File: src/rtl/count_pkg.sv
`default_nettype none
// ============================================================================
// Module  : count_pkg
// Purpose : Default generics and direction encodings for the LED up/down count.
// Revision: 1.0
// ============================================================================
package count_pkg;

  localparam int DEFAULT_WIDTH        = 4;
  localparam int DEFAULT_PRESCALE_W   = 25;
  localparam int DEFAULT_PRESCALE_MAX = (2 ** 25) - 1;

  localparam logic DIR_UP   = 1'b1;
  localparam logic DIR_DOWN = 1'b0;

endpackage : count_pkg
`default_nettype wire

File: src/rtl/count_updown_prescaled_if.sv
`default_nettype none
// ============================================================================
// Module  : count_updown_prescaled_if
// Purpose : LED-count partition interface; master drives controls, slave is RM.
// Revision: 1.0
// ============================================================================
interface count_updown_prescaled_if
  import count_pkg::*;
#(
  parameter int WIDTH = DEFAULT_WIDTH
);

  logic             en;
  logic             dir;
  logic             wrap_en;
  logic             load;
  logic [WIDTH-1:0] load_val;
  logic [WIDTH-1:0] count_out;
  logic             tick;
  logic             tc;

  modport master (
    output en, dir, wrap_en, load, load_val,
    input  count_out, tick, tc
  );

  modport slave (
    input  en, dir, wrap_en, load, load_val,
    output count_out, tick, tc
  );

endinterface : count_updown_prescaled_if
`default_nettype wire

File: src/rtl/count_prescaler.sv
`default_nettype none
// ============================================================================
// Module  : count_prescaler
// Purpose : Free-running enable-gated divider; step pulses on the terminal phase.
// Revision: 1.0
// ============================================================================
module count_prescaler
  import count_pkg::*;
#(
  parameter int PRESCALE_W   = DEFAULT_PRESCALE_W,
  parameter int PRESCALE_MAX = DEFAULT_PRESCALE_MAX
) (
  input  wire logic clk,
  input  wire logic rst_n,
  input  wire logic en,
  input  wire logic clr,
  output logic      step
);

  localparam logic [PRESCALE_W-1:0] c_max = PRESCALE_W'(PRESCALE_MAX);
  localparam logic [PRESCALE_W-1:0] c_one = PRESCALE_W'(1);

  logic [PRESCALE_W-1:0] r_phase;
  logic                  w_at_max;

  assign w_at_max = (r_phase == c_max);
  assign step     = en & w_at_max;

  // Disabled cycles leave the phase untouched so re-enabling adds no extra step.
  always_ff @(posedge clk or negedge rst_n) begin
    if (!rst_n) begin
      r_phase <= '0;
    end else if (clr) begin
      r_phase <= '0;
    end else if (en) begin
      r_phase <= w_at_max ? '0 : (r_phase + c_one);
    end
  end

endmodule : count_prescaler
`default_nettype wire

File: src/rtl/count_updown_prescaled.sv
`default_nettype none
// ============================================================================
// Module  : count_updown_prescaled
// Purpose : Prescaled up/down LED counter with wrap/saturate, load and tc flag.
// Revision: 1.0
// ============================================================================
module count_updown_prescaled
  import count_pkg::*;
#(
  parameter int               WIDTH        = DEFAULT_WIDTH,
  parameter int               PRESCALE_W   = DEFAULT_PRESCALE_W,
  parameter int               PRESCALE_MAX = DEFAULT_PRESCALE_MAX,
  parameter logic [WIDTH-1:0] RESET_VAL    = '1
) (
  input wire logic                clk,
  input wire logic                rst_n,
  count_updown_prescaled_if.slave bus
);

  localparam logic [WIDTH-1:0] c_max = '1;
  localparam logic [WIDTH-1:0] c_one = WIDTH'(1);

  logic             w_step;
  logic             w_at_bound;
  logic [WIDTH-1:0] w_stepped;
  logic [WIDTH-1:0] w_next;
  logic [WIDTH-1:0] r_count;
  logic             r_tick;
  logic             r_tc;

  count_prescaler #(
    .PRESCALE_W   (PRESCALE_W),
    .PRESCALE_MAX (PRESCALE_MAX)
  ) u_prescaler (
    .clk   (clk),
    .rst_n (rst_n),
    .en    (bus.en),
    .clr   (bus.load),
    .step  (w_step)
  );

  // Modulo arithmetic gives the wrap result for free; saturation just holds.
  always_comb begin
    w_at_bound = 1'b0;
    w_stepped  = r_count;
    if (bus.dir == DIR_UP) begin
      w_at_bound = (r_count == c_max);
      w_stepped  = r_count + c_one;
    end else begin
      w_at_bound = (r_count == '0);
      w_stepped  = r_count - c_one;
    end
    w_next = (w_at_bound && !bus.wrap_en) ? r_count : w_stepped;
  end

  always_ff @(posedge clk or negedge rst_n) begin
    if (!rst_n) begin
      r_count <= RESET_VAL;
      r_tick  <= 1'b0;
      r_tc    <= 1'b0;
    end else if (bus.load) begin
      r_count <= bus.load_val;
      r_tick  <= 1'b0;
      r_tc    <= 1'b0;
    end else if (w_step) begin
      r_count <= w_next;
      r_tick  <= 1'b1;
      r_tc    <= w_at_bound;
    end else begin
      r_tick  <= 1'b0;
      r_tc    <= 1'b0;
    end
  end

  assign bus.count_out = r_count;
  assign bus.tick      = r_tick;
  assign bus.tc        = r_tc;

endmodule : count_updown_prescaled
`default_nettype wire
File: src/flat_wrapper.sv
// flat-port wrapper written by rule: the top's interface ports become plain ports
module count_updown_prescaled_flat import count_pkg::*;
#(
  parameter int               WIDTH        = DEFAULT_WIDTH,
  parameter int               PRESCALE_W   = DEFAULT_PRESCALE_W,
  parameter int               PRESCALE_MAX = DEFAULT_PRESCALE_MAX,
  parameter logic [WIDTH-1:0] RESET_VAL    = '1
)
  (clk, rst_n, bus_en, bus_dir, bus_wrap_en, bus_load, bus_load_val, bus_count_out, bus_tick, bus_tc);
  count_updown_prescaled_if #(.WIDTH(WIDTH)) bus_i ();
  input wire logic clk;
  input wire logic rst_n;
  input wire logic [$bits(bus_i.en)-1:0] bus_en;
  input wire logic [$bits(bus_i.dir)-1:0] bus_dir;
  input wire logic [$bits(bus_i.wrap_en)-1:0] bus_wrap_en;
  input wire logic [$bits(bus_i.load)-1:0] bus_load;
  input wire logic [$bits(bus_i.load_val)-1:0] bus_load_val;
  output wire logic [$bits(bus_i.count_out)-1:0] bus_count_out;
  output wire logic [$bits(bus_i.tick)-1:0] bus_tick;
  output wire logic [$bits(bus_i.tc)-1:0] bus_tc;
  assign bus_i.en = bus_en;
  assign bus_i.dir = bus_dir;
  assign bus_i.wrap_en = bus_wrap_en;
  assign bus_i.load = bus_load;
  assign bus_i.load_val = bus_load_val;
  assign bus_count_out = bus_i.count_out;
  assign bus_tick = bus_i.tick;
  assign bus_tc = bus_i.tc;
  count_updown_prescaled #(.WIDTH(WIDTH), .PRESCALE_W(PRESCALE_W), .PRESCALE_MAX(PRESCALE_MAX), .RESET_VAL(RESET_VAL)) u_core (.clk(clk), .rst_n(rst_n), .bus(bus_i));
endmodule
File: config.mk
export PLATFORM = ihp-sg13g2
export DESIGN_NAME = count_updown_prescaled_flat
export DESIGN_NICKNAME = d
export VERILOG_FILES = /design/src/rtl/count_pkg.sv /design/src/rtl/count_updown_prescaled_if.sv /design/src/rtl/count_prescaler.sv /design/src/rtl/count_updown_prescaled.sv /design/src/flat_wrapper.sv
export SDC_FILE = /design/constraint.sdc
export NUM_CORES = 1
export LEC_CHECK = 0
export ABC_AREA = 1
export BUFFER_PORTS_ARGS = -buffer_cell sg13g2_buf_2
export CORE_MARGIN = 20
export CORE_UTILIZATION = 58
export DETAILED_ROUTE_END_ITERATION = 16
export PLACE_DENSITY = 0.8
export SYNTH_ARGS = -nofsm -noshare
export SYNTH_HDL_FRONTEND = slang
export SYNTH_SLANG_ARGS = --single-unit
File: constraint.sdc
create_clock -name clk -period 1.9 [get_ports clk]
set_input_delay 0.095 -clock clk [delete_from_list [all_inputs] [get_ports clk]]
set_output_delay 0.095 -clock clk [all_outputs]
set_load 0.005 [all_outputs]
File: ihp-sg13g2_excerpts/config.mk
# From ihp-sg13g2/config.mk (excerpt)
# A value set with ?= is a default, which the design's own settings replace.
export DONT_USE_CELLS += \
sg13g2_lgcp_1 \
sg13g2_sighold \
sg13g2_slgcp_1 \
sg13g2_dfrbp_2
export CORE_MARGIN ?= 17.5
export PLACE_DENSITY ?= 0.65
export MIN_ROUTING_LAYER    ?= Metal2
export MAX_ROUTING_LAYER    ?= Metal5
File: ihp-sg13g2_excerpts/tech.lef
# From ihp-sg13g2/lef/sg13g2_tech.lef (excerpt)
LAYER Metal1
  TYPE ROUTING ;
  DIRECTION HORIZONTAL ;
  PITCH 0.42 ;
  WIDTH 0.16 ;
END Metal1
LAYER Metal2
  TYPE ROUTING ;
  DIRECTION VERTICAL ;
  PITCH 0.48 ;
  WIDTH 0.20 ;
END Metal2
LAYER Metal3
  TYPE ROUTING ;
  DIRECTION HORIZONTAL ;
  PITCH 0.42 ;
  WIDTH 0.20 ;
END Metal3
LAYER Metal4
  TYPE ROUTING ;
  DIRECTION VERTICAL ;
  PITCH 0.48 ;
  WIDTH 0.20 ;
END Metal4
LAYER Metal5
  TYPE ROUTING ;
  DIRECTION HORIZONTAL ;
  PITCH 0.42 ;
  WIDTH 0.20 ;
END Metal5
# From ihp-sg13g2/lef/sg13g2_stdcell.lef (excerpt)
SITE CoreSite
  CLASS CORE ;
  SIZE 0.48 BY 3.78 ;
END CoreSite
File: ihp-sg13g2_excerpts/setRC.tcl
# From ihp-sg13g2/setRC.tcl (excerpt)
# Resistance in kohm and capacitance in pF, per um of wire. Final timing uses extracted values instead.
set_layer_rc -layer Metal2 -resistance 2.53519E-03 -capacitance 1.69121E-04
set_layer_rc -layer Metal3 -resistance 1.54329E-03 -capacitance 1.82832E-04
set_layer_rc -layer Metal4 -resistance 6.31424E-04 -capacitance 1.66454E-04
set_layer_rc -layer Metal5 -resistance 6.84051E-04 -capacitance 8.57431E-05
set_wire_rc -signal -resistance 2.07259E-03 -capacitance 1.73072E-04
set_wire_rc -clock -resistance 2.48603E-03 -capacitance 1.44812E-04
File: ihp-sg13g2_excerpts/cells.lib
/* Parts of the Liberty data used for synthesis and timing (excerpt, values as in the source).
   Cells: for some kinds of gate, the type with the most instances after synthesis (run 1). It also
   covers part of the worst setup path after synthesis (run 1). Some of that path's arcs have their
   delay table, with only the index points near the path's slews and loads. Everything else is left
   out. */
/* ihp-sg13g2/lib/sg13g2_stdcell_typ_1p20V_25C.lib */
library (sg13g2_stdcell_typ_1p20V_25C) {
  delay_model : table_lookup;
  capacitive_load_unit (1,pf);
  leakage_power_unit : "1pW";
  time_unit : "1ns";
  voltage_unit : "1V";
  nom_temperature : 25;
  nom_voltage : 1.2;
  operating_conditions (sg13g2_stdcell_typ_1p20V_25C) {
    process : 1;
    temperature : 25;
    voltage : 1.2;
  }
  lu_table_template (TIMING_DELAY_7x7ds1) {
    variable_1 : input_net_transition;
    variable_2 : total_output_net_capacitance;
  }
  cell (sg13g2_dfrbpq_1) {
    area : 48.9888;
    cell_leakage_power : 510.516;
    pin (Q) {
      direction : "output";
      function : "IQ";
      timing () {
        related_pin : "CLK";
        timing_sense : non_unate;
        timing_type : rising_edge;
        cell_rise (TIMING_DELAY_7x7ds1) {
          index_1 ("0.0186, 0.0966, 0.174");
          index_2 ("0.001, 0.0234");
          values ( \
            "0.156312, 0.221556", \
            "0.193883, 0.259702", \
            "0.219552, 0.28525" \
          );
        }
      }
    }
    pin (CLK) {
      direction : "input";
      capacitance : 0.00276968;
    }
    pin (D) {
      direction : "input";
      capacitance : 0.00141962;
    }
    pin (RESET_B) {
      direction : "input";
      capacitance : 0.00508666;
    }
    ff (IQ,IQN) {
      clear : "RESET_B'";
      clocked_on : "CLK";
      next_state : "D";
    }
  }
  cell (sg13g2_inv_1) {
    area : 5.4432;
    cell_leakage_power : 63.0032;
    pin (Y) {
      direction : "output";
      function : "!(A)";
    }
    pin (A) {
      direction : "input";
      capacitance : 0.00286745;
    }
  }
  cell (sg13g2_nand2_2) {
    area : 10.8864;
    pin (Y) {
      direction : "output";
      function : "!(A*B)";
      timing () {
        related_pin : "A";
        timing_sense : negative_unate;
        timing_type : combinational;
        cell_fall (TIMING_DELAY_7x7ds1) {
          index_1 ("0.0186, 0.0966, 0.174");
          index_2 ("0.001, 0.0468");
          values ( \
            "0.027759, 0.128487", \
            "0.0486642, 0.169885", \
            "0.0604594, 0.205843" \
          );
        }
      }
    }
    pin (A) {
      direction : "input";
      capacitance : 0.00559162;
    }
    pin (B) {
      direction : "input";
      capacitance : 0.00571313;
    }
  }
  cell (sg13g2_nand4_1) {
    area : 10.8864;
    pin (Y) {
      direction : "output";
      function : "!(A*B*C*D)";
      timing () {
        related_pin : "A";
        timing_sense : negative_unate;
        timing_type : combinational;
        cell_fall (TIMING_DELAY_7x7ds1) {
          index_1 ("0.0186, 0.0966, 0.174");
          index_2 ("0.001, 0.0234, 0.039");
          values ( \
            "0.0571422, 0.23621, 0.358715", \
            "0.0832838, 0.269501, 0.392465", \
            "0.101703, 0.302745, 0.426483" \
          );
        }
      }
    }
    pin (A) {
      direction : "input";
      capacitance : 0.00287103;
    }
    pin (B) {
      direction : "input";
      capacitance : 0.00301034;
    }
    pin (C) {
      direction : "input";
      capacitance : 0.00302907;
    }
    pin (D) {
      direction : "input";
      capacitance : 0.00299934;
    }
  }
  cell (sg13g2_nor2_1) {
    area : 7.2576;
    cell_leakage_power : 82.9235;
    pin (Y) {
      direction : "output";
      function : "!(A+B)";
    }
    pin (A) {
      direction : "input";
      capacitance : 0.00304068;
    }
    pin (B) {
      direction : "input";
      capacitance : 0.00291906;
    }
  }
  cell (sg13g2_nor2b_2) {
    area : 12.7008;
    pin (Y) {
      direction : "output";
      function : "!(A+!B_N)";
      timing () {
        related_pin : "A";
        timing_sense : negative_unate;
        timing_type : combinational;
        cell_rise (TIMING_DELAY_7x7ds1) {
          index_1 ("0.0186, 0.0966, 0.174, 0.3294");
          index_2 ("0.001, 0.0468");
          values ( \
            "0.0307219, 0.166918", \
            "0.0513053, 0.202243", \
            "0.0617032, 0.235822", \
            "0.0761514, 0.293664" \
          );
        }
      }
    }
    pin (A) {
      direction : "input";
      capacitance : 0.00567165;
    }
    pin (B_N) {
      direction : "input";
      capacitance : 0.00268047;
    }
  }
  cell (sg13g2_nor3_2) {
    area : 16.3296;
    pin (Y) {
      direction : "output";
      function : "!(A+B+C)";
      timing () {
        related_pin : "C";
        timing_sense : negative_unate;
        timing_type : combinational;
        cell_rise (TIMING_DELAY_7x7ds1) {
          index_1 ("0.0186, 0.0966, 0.174, 0.3294");
          index_2 ("0.001, 0.0468");
          values ( \
            "0.0462979, 0.253526", \
            "0.0695274, 0.282839", \
            "0.0837911, 0.313448", \
            "0.103388, 0.372808" \
          );
        }
      }
    }
    pin (A) {
      direction : "input";
      capacitance : 0.00575969;
    }
    pin (B) {
      direction : "input";
      capacitance : 0.0057518;
    }
    pin (C) {
      direction : "input";
      capacitance : 0.00557185;
    }
  }
}
Yosys cells after proc, flatten, opt, wreduce, memory -nomap -nowiden
Cells that the tools add are included.
Word-level totals
  register bits after elaboration: 31
  input bits: 10
  output and inout bits: 6
  logic and storage cells: 29
Cells by class
  $add $sub $neg: 3
  equality and inequality tests: 3
  muxes and demuxes: 12
  bitwise logic cells: 1
  reduce and logical (&&, ||, !) cells: 6
Operator list (count)
  $mux W25: 3
  $add A25 B1 Y25 const B: 1
  $eq A25 B25 Y1 const B: 1
  $mux W4: 4
  $mux W1: 5
  $add A4 B1 Y4 const B: 1
  $eq A4 B4 Y1 const B: 1
  $logic_not A4 Y1: 1
  $reduce_bool A2 Y1: 2
  $sub A4 B1 Y4 const B: 1
  $ne A2 B2 Y1 const B: 1
  $reduce_and A2 Y1: 1
  $and A1 B1 Y1: 1
  $logic_and A1 B1 Y1: 1
  $logic_not A1 Y1: 1

Longest topological paths before layout
Gate-level depths: netlist (run 1).
  depth after elaboration: 6
  gate-level depth with buffers: 11
  mapped depth without buffers: 11

Hierarchy
From an unflattened synthesis (run 1), not the netlist that was laid out.
Second synthesis, totals
  cell total of the unflattened synthesis: 207
  area total of the unflattened synthesis: 2999.2 µm²
By module, submodules not included
  count_prescaler: instances 1, cells an instance 144, area each 2226.3 µm², seq. area each 1224.7 µm²
  count_updown_prescaled: instances 1, cells an instance 63, area each 772.9 µm², seq. area each 293.9 µm²

Worst setup path before layout (run 1)
No wires, ideal clock.
  path kind: flip-flop to flip-flop
  from: reg u_core.u_prescaler.r_phase[0]
  to: reg u_core.u_prescaler.r_phase[21]
  library setup time: 0.119 ns
  arrival: 1.237 ns
  required time: 1.781 ns
  slack: 0.544 ns
  cell stages (with the launch flop): 11
  path buffers: 0
  period minus slack after synthesis: 1.356 ns
  path through: dfrbpq_1 nand2_2 nor3_2 nand4_1 nor3_2 nand4_1 nor2b_2 nand2_2 nor2b_2 nand2_2 nor2b_1
Between the ends
  longest elaborated chain between the ends: 4
  elaborated cells between the ends (all ways): 5
  those cells by class: 1 x add/sub; 1 x eq/ne; 3 x mux
RTL lines
  start: declaration: RTL line count_prescaler.sv:23  | logic [PRESCALE_W-1:0] r_phase;
  start signal: assignment: RTL line count_prescaler.sv:36  | r_phase <= w_at_max ? '0 : (r_phase + c_one);
  $add A25 B1 Y25 / $eq A25 B25 Y1 (equally long branches): RTL line count_prescaler.sv:36, count_prescaler.sv:26
  $mux W25 *: RTL line count_prescaler.sv:36
  $mux W25 *: RTL line count_prescaler.sv:35  | end else if (en) begin
  $mux W25 *: RTL line count_prescaler.sv:33  | end else if (clr) begin
Every way passes the cells marked *; elsewhere a longest branch is shown, timed or not. The select of a mux whose other input is x is not followed.
A chain may end at the register's enable or synchronous reset.

Worst setup path in the final report (run 1)
  from: reg u_core.u_prescaler.r_phase[3]
  to: reg u_core.u_prescaler.r_phase[22]
The elaborated chain is that of the path after synthesis.

The excerpt's cells in the synthesized netlist (run 1)
Instances and area
  dfrbpq_1: count 31, area of all instances 1518.7 µm²
  inv_1: count 31, area of all instances 168.7 µm²
  nor2_1: count 30, area of all instances 217.7 µm²
  nand4_1: count 7, area of all instances 76.2 µm²
  nand2_2: count 4, area of all instances 43.5 µm²
  nor3_2: count 2, area of all instances 32.7 µm²
  nor2b_2: count 2, area of all instances 25.4 µm²
  other types (18): count 101, area of all instances 939.8 µm²
  all cells: count 208, area of all instances 3022.8 µm²

Worst setup path after synthesis (run 1), arc by arc
No wires, ideal clock.
Start of the path
  path kind: flip-flop to flip-flop
  clock arrival at the launching flip-flop: 0.0000 ns
Arc by arc
  dfrbpq_1: pins CLK->Q, edges rise->rise, slew at the input 0.0000 ns, fanout 3, load 0.0121 pF, cell delay 0.1796 ns
  nand2_2: pins A->Y, edges rise->fall, slew at the input 0.0597 ns, fanout 2, load 0.0082 pF, cell delay 0.0563 ns
  nor3_2: pins C->Y, edges fall->rise, slew at the input 0.0439 ns, fanout 3, load 0.0087 pF, cell delay 0.0892 ns
  nand4_1: pins A->Y, edges rise->fall, slew at the input 0.0938 ns, fanout 3, load 0.0111 pF, cell delay 0.1659 ns
  nor3_2: pins C->Y, edges fall->rise, slew at the input 0.1621 ns, fanout 4, load 0.0118 pF, cell delay 0.1353 ns
  nand4_1: pins A->Y, edges rise->fall, slew at the input 0.1283 ns, fanout 5, load 0.0166 pF, cell delay 0.2245 ns
  nor2b_2: pins A->Y, edges fall->rise, slew at the input 0.2209 ns, fanout 3, load 0.0144 pF, cell delay 0.1207 ns
  nand2_2: pins A->Y, edges rise->fall, slew at the input 0.1062 ns, fanout 2, load 0.0083 pF, cell delay 0.0700 ns
  nor2b_2: pins A->Y, edges fall->rise, slew at the input 0.0521 ns, fanout 3, load 0.0122 pF, cell delay 0.0745 ns
  nand2_2: pins A->Y, edges rise->fall, slew at the input 0.0730 ns, fanout 2, load 0.0053 pF, cell delay 0.0531 ns
  nor2b_1: pins B_N->Y, edges fall->fall, slew at the input 0.0383 ns, fanout 1, load 0.0014 pF, cell delay 0.0684 ns
End of the path
  arrival: 1.2374 ns
  required time: 1.7814 ns
  slack: 0.5440 ns

==> run_results.csv, run 1 <==
group,metric,value,unit
run_status,status,"finished clean",
sta,hold_viol,0,
global_route,antenna_found_initial,0,
route,vias_per_cell,6.05,
sta,whs,0.0593,ns
route,firstDrtPassIters,4,
worst_setup_path,arrival,1.74,ns
floorplanning,boundaryPins,16,
sta,drv_fanout,0,
sta,fmax,607,MHz
clock_tree,clkTransAtPathRegs,0.04,ns
sta,worst_slew_pin_slew,0.309,ns
cells_and_area,area.sequential,0.00152,sq mm
global_route,gr-total-overflow,0,
cells_and_area,design_area,0.00329,sq mm
sta,maxSlewViolCount,0,
global_route,grt_usage,5.98,%
sta,finalCriticalPeriod,1.65,ns
synth,synth_warnings,1,
route,routed-via-count,1441,
floorplanning,tap_cells,0,
clock_tree,ctsHtreeMaxLevel,3,
pwr,power_density,398,mW/mm^2
synth,syn_inst,208,
synth,ys_ff_latch,31,
worst_setup_path,start_kind,"flip-flop",
pwr,ir_drop,3.52,mV
worst_setup_path,r2r_setup_slack,0.25,ns
clock_tree,cts_sinks,31,
synth,synth_comb_area_leader,"simple AND/OR/NAND/NOR gates",
clock_tree,cts_made_buffers,9,
cells_and_area,num_antenna_cells,0,
flow_run,maxCapViolCount,0,
place,numPortBuffers,15,
sta,fin_tns_setup,0,ns
cells_and_area,syn2layout_area_growth,8.94,%
route,wl_per_cell,20.3,microns
worst_setup_path,worstReg2RegStart,"u_core.u_prescaler.r_phase[3]$_DFFE_PN0P_",
route,drt_wl_total,4.83,mm
pwr,p_leak,116,nW
route,dr_wl_metal3,2.01,mm
place,postPlaceCellArea,0.00316,sq mm
synth,ys_seq_area_share,50.2,%
clock_tree,cts_resized,0,
sta,skew,0.00493,ns
floorplanning,die_h,112,microns
min_path,hold_class,"input pin to asynchronous set/reset pin",
route,drt_iter0_markers,117,
route,drc,0,
sta,period_share,86.7,%
floorplanning,die_x,112,microns
sta,final-setup-viol-count,0,
synth,muxShareOfSynthArea,0,%
cells_and_area,multiInputGateArea,0.00126,sq mm
cells_and_area,nFillCells,243,
synth,yosys.cell_types.count,25,
route,drtAntennaViolNets,0,
synth,syn_avg_cell_area,14.5,sq um
synth,syn_nets,218,
synth,netlist_area,0.00302,sq mm
worst_setup_path,worstPathMaxFanout,5,
floorplanning,initial_utilization,61.7,%
clock_tree,hold_buffers,0,
synth,synth_compound_area_share,7.14,%
floorplanning,rows,18,
clock_tree,cts_buffer_depth,2,
global_route,grt_first_pass_wirelength,8.23,mm
global_route,grt_max_degree,9,
clock_tree,clkLatencyLatePin,0.21,ns
clock_tree,cts_setup_buffers,0,
sta,rsz0062_at_grt,"false",
cells_and_area,fin_nets,249,
global_route,grt_pass1_vias,1433,
worst_setup_path,worst_r2r_endpoint,"u_core.u_prescaler.r_phase[22]$_DFFE_PN0P_",
worst_setup_path,r2r_cells,10,
worst_setup_path,critPathCaptureType,"flip-flop",
clock_tree,cts_tree,"done",
worst_setup_path,crit_required,1.99,ns
synth,yosys.area_share.simple,34.0,%
worst_setup_path,path_class,"flip-flop to flip-flop",
place,globalplace.congestion,0.498,
route,wl_metal4,287,microns
route,wl_metal2,2.53,mm
sta,slew_headroom,87.7,%
clock_tree,root_buffer,"buf_4",
cells_and_area,drive_gt1_share,14.3,%
floorplanning,die-area,0.0126,sq mm
floorplanning,core,0.00490,sq mm
synth,synthXorXnorAreaFrac,0.480,%
place,dp_hpwl,3.87,mm
-- metal layers --
metal   global-route usage, %  share of wire (%)  vias to the layer above
Metal5                      0                  0                        -
Metal4                  0.583                5.9                        0
Metal3                   8.34                 42                       46
Metal2                   16.1                 52                      631
Metal1                      -                  -                      764
-- cell type report --
class | instances | share of cell area [%]
Clock buffer | 9 | 3.97
Multi-Input combinational cell | 142 | 38.2
Inverter | 32 | 5.67
Clock inverter | 1 | 0.165
Timing Repair Buffer | 23 | 5.90
Sequential cell | 31 | 46.1
-- state kept, by name (all words and copies together) (netlist names) --
name,flops
u_core.bus.count_out,4
u_core.bus.tick,1
u_core.u_prescaler.r_phase,25
u_core.bus.tc,1
-- through the flow --
stage               power [mW]  instances  worst slack, ns  utilization (%)
CTS                       1.32        238            0.281             67.2
global route              1.36        238           0.0550             67.2
finish                    1.31        238            0.253             67.2
detailed placement        1.00        228            0.296             64.4
global placement         0.997        228            0.405             64.4
floorplan                0.967        208            0.544                -
-- cells by family (layout without fill, tap and decap cells) --
family / after synthesis / after routing
AO/OA/AOI/OAI: 23 / 23
XOR/XNOR: 1 / 1
buffers and inverters: 35 / 65
flip-flops: 31 / 31
AND/OR/NAND/NOR: 118 / 118
-- worst max-delay path, cell delays in order, from the launching register on --
cell      delay (ns)
dfrbpq_1        0.19
inv_1           0.06
nor3_2          0.13
nand4_1         0.22
nor3_2          0.17
nand4_1         0.28
nor2b_2         0.15
nand2_2         0.08
nor2b_2         0.09
nand2_2         0.07
a21oi_1         0.07
-- placed cells by master (no fill, tap or decap) --
master    instances
nor3_1           24
nor2b_1           5
o21ai_1           8
and2_1            3
nand2b_2          1
nor3_2            2
inv_1            32
nand2_1          26
buf_4             9
buf_1             8
nand4_1           7
nor2_1           30
a22oi_1           1
xor2_1            1
nor2b_2           2
and3_1            2
or2_1             1
a221oi_1          1
buf_2            15
nand3b_1          1
a21oi_1          13
nand2_2           4
inv_8             1
nand3_1           7
dfrbpq_1         31
nand2b_1          3
-- report_power, final --
part | total, mW | switching (mW) | internal [mW]
sequential | 0.906 | 0.00763 | 0.899
combinational | 0.0849 | 0.0513 | 0.0336
clock | 0.319 | 0.145 | 0.174
total | 1.31 | 0.204 | 1.11
-- synthesized netlist by cell type, drive strengths merged --
cell | instances | share of area, %
nor2 | 30 | 7.2
a221oi | 1 | 0.48
nor3 | 26 | 8.3
o21ai | 8 | 2.4
nand2 | 30 | 7.7
or2 | 1 | 0.30
nand4 | 7 | 2.5
xor2 | 1 | 0.48
and2 | 3 | 0.90
a22oi | 1 | 0.36
nand3b | 1 | 0.42
nor2b | 7 | 2.3
and3 | 2 | 0.84
a21oi | 13 | 3.9
nand3 | 7 | 2.1
nand2b | 4 | 1.4
inv | 32 | 6.2
buf | 3 | 2.0
dfrbpq | 31 | 50
-- how the worst max path moves through the flow --
| stage | end | start | depth (start not counted) | slack (ns) |
|---|---|---|---|---|
| floorplan | u_core.u_prescaler.r_phase[21]$_DFFE_PN0P_ | u_core.u_prescaler.r_phase[0]$_DFFE_PN0P_ | 10 | 0.54 |
| global placement | u_core.u_prescaler.r_phase[16]$_DFFE_PN0P_ | u_core.u_prescaler.r_phase[0]$_DFFE_PN0P_ | 8 | 0.40 |
| detailed placement | u_core.u_prescaler.r_phase[21]$_DFFE_PN0P_ | u_core.u_prescaler.r_phase[3]$_DFFE_PN0P_ | 10 | 0.30 |
| CTS | u_core.u_prescaler.r_phase[22]$_DFFE_PN0P_ | u_core.u_prescaler.r_phase[3]$_DFFE_PN0P_ | 10 | 0.28 |
| global route | u_core.u_prescaler.r_phase[22]$_DFFE_PN0P_ | u_core.u_prescaler.r_phase[3]$_DFFE_PN0P_ | 10 | 0.05 |
| finish | u_core.u_prescaler.r_phase[22]$_DFFE_PN0P_ | u_core.u_prescaler.r_phase[3]$_DFFE_PN0P_ | 10 | 0.25 |
No activity file was read; power rests on OpenSTA's default activity.
==> run 2, diff against run 1 <==
--- a/config.mk
+++ b/config.mk
@@ -6,7 +6,7 @@
 export NUM_CORES = 1
 export LEC_CHECK = 0
 export ABC_AREA = 1
-export BUFFER_PORTS_ARGS = -buffer_cell sg13g2_buf_2
+export BUFFER_PORTS_ARGS = -buffer_cell sg13g2_buf_4
 export CORE_MARGIN = 20
 export CORE_UTILIZATION = 58
 export DETAILED_ROUTE_END_ITERATION = 16
==> run 2 against run 1 <==
Effect of this change:
- global-route usage is 0.092 points higher
- critical path depth stayed put
- clock skew hardly changed
- routed wire length is 3.1% higher
- die area stayed put
- core utilization is 1.7 points higher
- critical path type unchanged
- sequential share of layout area is 1.1 points lower
==> run_results.csv, run 2 (same netlist as run 1, synthesis figures left out) <==
group,metric,value,unit
worst_setup_path,crit_required,1.99,ns
cells_and_area,largest_reg_flops,25,
pwr,finalPower,1.33,mW
floorplanning,initial_utilization,61.7,%
cells_and_area,final_cell_mix,"inv_1 (32), dfrbpq_1 (31), nor2_1 (30)",
clock_tree,cts_tree,"done",
route,vias_per_cell,6.12,
run_status,status,"finished clean",
clock_tree,clkLatencyLatePin,0.22,ns
cells_and_area,drive_gt1_share,14.3,%
place,postPlaceCellArea,0.00324,sq mm
cells_and_area,nFillCells,263,
clock_tree,cts_setup_buffers,0,
route,drc,0,
clock_tree,hold_buffers,0,
cells_and_area,design_area,0.00337,sq mm
sta,fmax,604,MHz
sta,finalCriticalPeriod,1.66,ns
floorplanning,die_h,112,microns
cells_and_area,layout_commonest_cell,"inv_1",
clock_tree,cts_resized,0,
global_route,antenna_found_initial,0,
floorplanning,rows,18,
cells_and_area,regMostFlops,"u_core.u_prescaler.r_phase",
worst_setup_path,path_cells,"nand2_2, nor3_2, nand4_1, nor3_2, nand4_1, nor2b_2, nand2_2, nor2b_2, nand2_2, a21oi_1",
global_route,grt_first_pass_wirelength,8.45,mm
global_route,grt_max_degree,9,
sta,drv_fanout,0,
cells_and_area,syn2layout_area_growth,11.6,%
place,globalplace.congestion,0.497,
pwr,p_leak,109,nW
floorplanning,tap_cells,0,
clock_tree,clkTransAtPathRegs,0.04,ns
clock_tree,ctsHtreeMaxLevel,3,
global_route,grt_pass1_vias,1450,
route,routed-via-count,1456,
floorplanning,core,0.00490,sq mm
sta,worst_slew_pin_slew,0.307,ns
worst_setup_path,path_common_cell,"nand2_2",
sta,skew,0.00541,ns
sta,final-setup-viol-count,0,
floorplanning,boundaryPins,16,
sta,hold_viol,0,
worst_setup_path,worstPathMaxFanout,5,
worst_setup_path,path_class,"flip-flop to flip-flop",
sta,fin_tns_setup,0,ns
global_route,gr-total-overflow,0,
worst_setup_path,crit_buf_inv,0,
sta,maxSlewViolCount,0,
worst_setup_path,critical_path.top_delay_family,"simple AND/OR/NAND/NOR gates",
place,dp_hpwl,3.93,mm
sta,slew_headroom,87.8,%
floorplanning,die_x,112,microns
cells_and_area,fin_nets,249,
clock_tree,root_buffer,"buf_4",
cells_and_area,num_antenna_cells,0,
worst_setup_path,start_kind,"flip-flop",
worst_setup_path,worst_path_max_delay_cell,"nand4_1",
sta,period_share,87.1,%
worst_setup_path,arrival,1.75,ns
route,drt_iter0_markers,63,
floorplanning,die-area,0.0126,sq mm
clock_tree,cts_made_buffers,9,
global_route,grt_usage,6.07,%
route,drt_wl_total,4.98,mm
clock_tree,cts_buffer_depth,2,
route,wl_per_cell,20.9,microns
clock_tree,cts_sinks,31,
flow_run,maxCapViolCount,0,
min_path,hold_class,"input pin to flip-flop",
worst_setup_path,max_stage_delay,0.31,ns
worst_setup_path,critPathCaptureType,"flip-flop",
route,drtAntennaViolNets,0,
place,numPortBuffers,15,
sta,rsz0062_at_grt,"false",
pwr,ir_drop,2.55,mV
route,firstDrtPassIters,4,
pwr,power_density,393,mW/mm^2
run 2: power by group:
group          total [mW]  internal, mW  switching (mW)
logic              0.0961        0.0425          0.0536
clock network       0.324         0.174           0.150
registers           0.907         0.898         0.00850
run 2: layout make-up:
cell class | instances | area, sq um | area share [%]
Clock buffer | 9 | 131 | 3.87
Clock inverter | 1 | 5.44 | 0.161
Inverter | 32 | 187 | 5.54
Multi-Input combinational cell | 142 | 1260 | 37.3
Sequential cell | 31 | 1520 | 45.0
Timing Repair Buffer | 23 | 276 | 8.17
run 2: metal layers:
metal,GRT usage (%),part of all wire [%],wire (microns)
Metal4,0.700,4.8,237
Metal2,15.8,53,2660
Metal5,0,0,0
Metal3,8.81,42,2090
run 2: worst register-to-register path, stage by stage, from the launching register on:
cell      delay, ns
dfrbpq_1       0.20
nand2_2        0.08
nor3_2         0.11
nand4_1        0.20
nor3_2         0.16
nand4_1        0.31
nor2b_2        0.17
nand2_2        0.08
nor2b_2        0.09
nand2_2        0.06
a21oi_1        0.06
run 2: final timing paths:
path | start | endpoint | slack [ns] | depth (start not counted)
setup / recovery | u_core.u_prescaler.r_phase[0]$_DFFE_PN0P_ | u_core.u_prescaler.r_phase[22]$_DFFE_PN0P_ | 0.24 | 10
hold / removal | bus_en | u_core.u_prescaler.r_phase[1]$_DFFE_PN0P_ | 0.06 | 2
setup reg to reg | u_core.u_prescaler.r_phase[0]$_DFFE_PN0P_ | u_core.u_prescaler.r_phase[22]$_DFFE_PN0P_ | 0.24 | 10
hold reg to reg | u_core.u_prescaler.r_phase[22]$_DFFE_PN0P_ | u_core.u_prescaler.r_phase[22]$_DFFE_PN0P_ | 0.30 | 2
max in group asynchronous | rst_n | u_core.u_prescaler.r_phase[0]$_DFFE_PN0P_ | 1.37 | 3
min in group asynchronous | rst_n | u_core.bus.count_out[3]$_DFFE_PN1P_ | 0.09 | 1
run 2: per-stage QoR:
stage	util (%)	cells	hold WS, ns	setup slack (ns)
5_1_grt	68.9	238	0.0541	0.0704
3_5_place_dp	66.1	228	0.280	0.279
6_report	68.9	238	0.0614	0.244
2_1_floorplan	-	208	0.182	0.544
3_3_place_gp	66.1	228	0.275	0.407
4_1_cts	68.9	238	0.0607	0.261
==> run 3, diff against run 2 <==
--- a/config.mk
+++ b/config.mk
@@ -5,12 +5,10 @@
 export SDC_FILE = /design/constraint.sdc
 export NUM_CORES = 1
 export LEC_CHECK = 0
-export ABC_AREA = 1
 export BUFFER_PORTS_ARGS = -buffer_cell sg13g2_buf_4
-export CORE_MARGIN = 20
-export CORE_UTILIZATION = 58
+export CORE_UTILIZATION = 59
 export DETAILED_ROUTE_END_ITERATION = 16
-export PLACE_DENSITY = 0.8
+export PLACE_DENSITY = 0.81
 export SYNTH_ARGS = -nofsm -noshare
 export SYNTH_HDL_FRONTEND = slang
 export SYNTH_SLANG_ARGS = --single-unit
==> run 3 against run 2 <==
Effect of this change:
- maximum frequency grew 15%
- non-clock buffer count grew 2
- design area grew 3.7%
- largest cell class unchanged
- critical endpoint is now u_core.u_prescaler.r_phase[14]$_DFFE_PN0P_
- largest power group unchanged
==> run_results.csv, run 3 <==
group,metric,value,unit
synth,yosys.cell_types.count,27,
synth,synth_area_leader_cell,"dfrbpq_1",
floorplanning,rows,18,
floorplanning,initial_utilization,63.5,%
worst_setup_path,worst_r2r_endpoint,"u_core.u_prescaler.r_phase[14]$_DFFE_PN0P_",
min_path,hold_depth,3,
synth,netlist_area,0.00311,sq mm
clock_tree,clkTransAtPathRegs,0.04,ns
place,numPortBuffers,15,
floorplanning,die_h,108,microns
global_route,gr-total-overflow,0,
global_route,grt_pass1_vias,1428,
sta,drv_fanout,0,
global_route,grtUsagemetal4,0,%
synth,muxShareOfSynthArea,3.56,%
synth,synth_compound_area_share,2.04,%
floorplanning,tap_cells,0,
synth,synth_top_area_share,48.8,%
synth,synth.area.top_cells,"dfrbpq_1 (49%), nor2_1 (7.2%), xor2_1 (6.1%)",
synth,synth_comb_area_leader,"simple AND/OR/NAND/NOR gates",
floorplanning,die-area,0.0116,sq mm
floorplanning,core,0.00490,sq mm
sta,slew_headroom,85.5,%
cells_and_area,largest_reg_flops,25,
worst_setup_path,crit_end,"u_core.u_prescaler.r_phase[14]$_DFFE_PN0P_",
worst_setup_path,worstPathMaxFanout,7,
synth,ys_ff_latch,31,
route,vias_per_cell,6.35,
clock_tree,root_buffer,"buf_4",
global_route,grt.busiest_layer,"Metal2",
clock_tree,cts_sinks,31,
sta,fin_tns_setup,0,ns
route,drc,0,
worst_setup_path,start_kind,"flip-flop",
cells_and_area,final_cell_mix,"nor2_1 (31), dfrbpq_1 (31), buf_4 (24)",
synth,ys_seq_area_share,48.8,%
place,dp_hpwl,3.93,mm
pwr,p_leak,104,nW
synth,syn_nets,199,
sta,final-setup-viol-count,0,
route,drt_iter0_markers,81,
synth,synth_top_flop_cell,"dfrbpq_1",
min_path,hold_class,"input pin to flip-flop",
place,globalplace.congestion,0.473,
worst_setup_path,r2r_cells,5,
sta,worst_slew_pin_slew,0.364,ns
global_route,antenna_found_initial,0,
flow_run,maxCapViolCount,0,
floorplanning,boundaryPins,16,
route,wl_per_cell,23.2,microns
global_route,grt_util_metal3,9.51,%
route,drtAntennaViolNets,0,
global_route,grt_first_pass_wirelength,8.64,mm
cells_and_area,regMostFlops,"u_core.u_prescaler.r_phase",
sta,skew,0.00739,ns
run_status,status,"finished clean",
worst_setup_path,startpoint,"u_core.u_prescaler.r_phase[6]$_DFFE_PN0P_",
cells_and_area,post-route-util,71.4,%
clock_tree,ctsHtreeMaxLevel,3,
route,routed-via-count,1390,
synth,syn_avg_cell_area,16.5,sq um
sta,fmax,697,MHz
sta,maxSlewViolCount,0,
clock_tree,cts_setup_buffers,0,
worst_setup_path,arrival,1.53,ns
sta,finalCriticalPeriod,1.44,ns
pwr,ir_drop,2.80,mV
synth,yosys.area_share.simple,32.6,%
clock_tree,cts_buffer_depth,2,
floorplanning,die_x,108,microns
cells_and_area,drive_gt1_share,13.2,%
cells_and_area,num_antenna_cells,0,
worst_setup_path,path_class,"flip-flop to flip-flop",
synth,synthXorXnorAreaFrac,10.3,%
synth,synth_common_cells,"dfrbpq_1 (31), nor2_1 (31), nand3_1 (15), xor2_1 (13)",
route,firstDrtPassIters,4,
clock_tree,cts_tree,"done",
worst_setup_path,r2r_setup_slack,0.46,ns
worst_setup_path,critPathCaptureType,"flip-flop",
cells_and_area,syn2layout_area_growth,12.5,%
clock_tree,hold_buffers,0,
global_route,grt_max_degree,9,
synth,syn_inst,189,
sta,period_share,75.5,%
worst_setup_path,crit_required,2.00,ns
sta,hold_viol,0,
clock_tree,cts_resized,0,
cells_and_area,fin_nets,230,
worst_setup_path,worstReg2RegStart,"u_core.u_prescaler.r_phase[6]$_DFFE_PN0P_",
synth,synth_warnings,1,
clock_tree,clkLatencyLatePin,0.22,ns
global_route,grt.metal2_usage,19.7,%
route,drt_wl_total,5.07,mm
sta,rsz0062_at_grt,"false",
pwr,power_density,381,mW/mm^2
global_route,grt_usage,6.99,%
clock_tree,cts_made_buffers,9,
-- run 3: changes by cell type in the layout (fill, tap and decap cells not counted), moves of 6 or more --
cell / previous run / this run
nand3_1: 7 / 15
xnor2_1: 0 / 9
inv_1: 32 / 10
xor2_1: 1 / 13
nor3_1: 24 / 5
o21ai_1: 8 / 2
nand2_1: 26 / 12
a21oi_1: 13 / 1
-- run 3: power by group --
part / total (mW) / internal [mW] / switching (mW)
Clock: 0.329 / 0.174 / 0.154
Sequential: 0.908 / 0.898 / 0.0107
Combinational: 0.0966 / 0.0465 / 0.0501
-- run 3: worst min-delay path by stage --
stage / startpoint / endpoint / slack (ns)
6_report: bus_en / u_core.u_prescaler.r_phase[0]$_DFFE_PN0P_ / 0.07
5_1_grt: rst_n / u_core.bus.count_out[0]$_DFFE_PN1P_ / 0.06
2_1_floorplan: rst_n / u_core.bus.count_out[0]$_DFFE_PN1P_ / 0.19
3_5_place_dp: bus_en / u_core.u_prescaler.r_phase[0]$_DFFE_PN0P_ / 0.30
4_1_cts: bus_en / u_core.u_prescaler.r_phase[0]$_DFFE_PN0P_ / 0.07
3_3_place_gp: rst_n / u_core.u_prescaler.r_phase[21]$_DFFE_PN0P_ / 0.30
-- run 3: cell type report --
cell class / count / area [sq um]
clock buffers: 9 / 131
clock inverters: 1 / 5.44
fillers: 234 / 1400
inverters: 9 / 49.0
multi-input cells: 144 / 1510
flip-flops and latches: 31 / 1520
repair buffers: 25 / 290
-- run 3: per-stage QoR --
stage	hold WS (ns)	instances	cell area [sq um]	power, mW	worst slack, ns
global placement	0.299	209	3360	1.01	0.576
global route	0.0649	219	3500	1.38	0.326
floorplan	0.192	189	3110	0.966	0.684
detailed placement	0.296	209	3360	1.01	0.503
finish	0.0707	219	3500	1.33	0.465
CTS	0.0698	219	3500	1.34	0.470
-- run 3: cells by family after synthesis --
| kind of cell | after synthesis |
|---|---|
| simple gates | 110 |
| buf+inv | 14 |
| xor+xnor | 22 |
| flops | 31 |
| mux | 6 |
| compound gates | 6 |
-- run 3: routing by layer --
metal   routed length, microns  vias up  part of all wire, %
Metal3                    1990       35                   39
Metal1                       -      730                    -
Metal4                     118        0                  2.3
Metal5                       0        -                    0
Metal2                    2960      625                   58
-- run 3: critical path: stages, from the launching register on --
cell and delay, ns:
dfrbpq_1 0.25, nand4_1 0.31, nor4_2 0.35, nand3_1 0.20
xor2_1 0.14, nor2_1 0.06
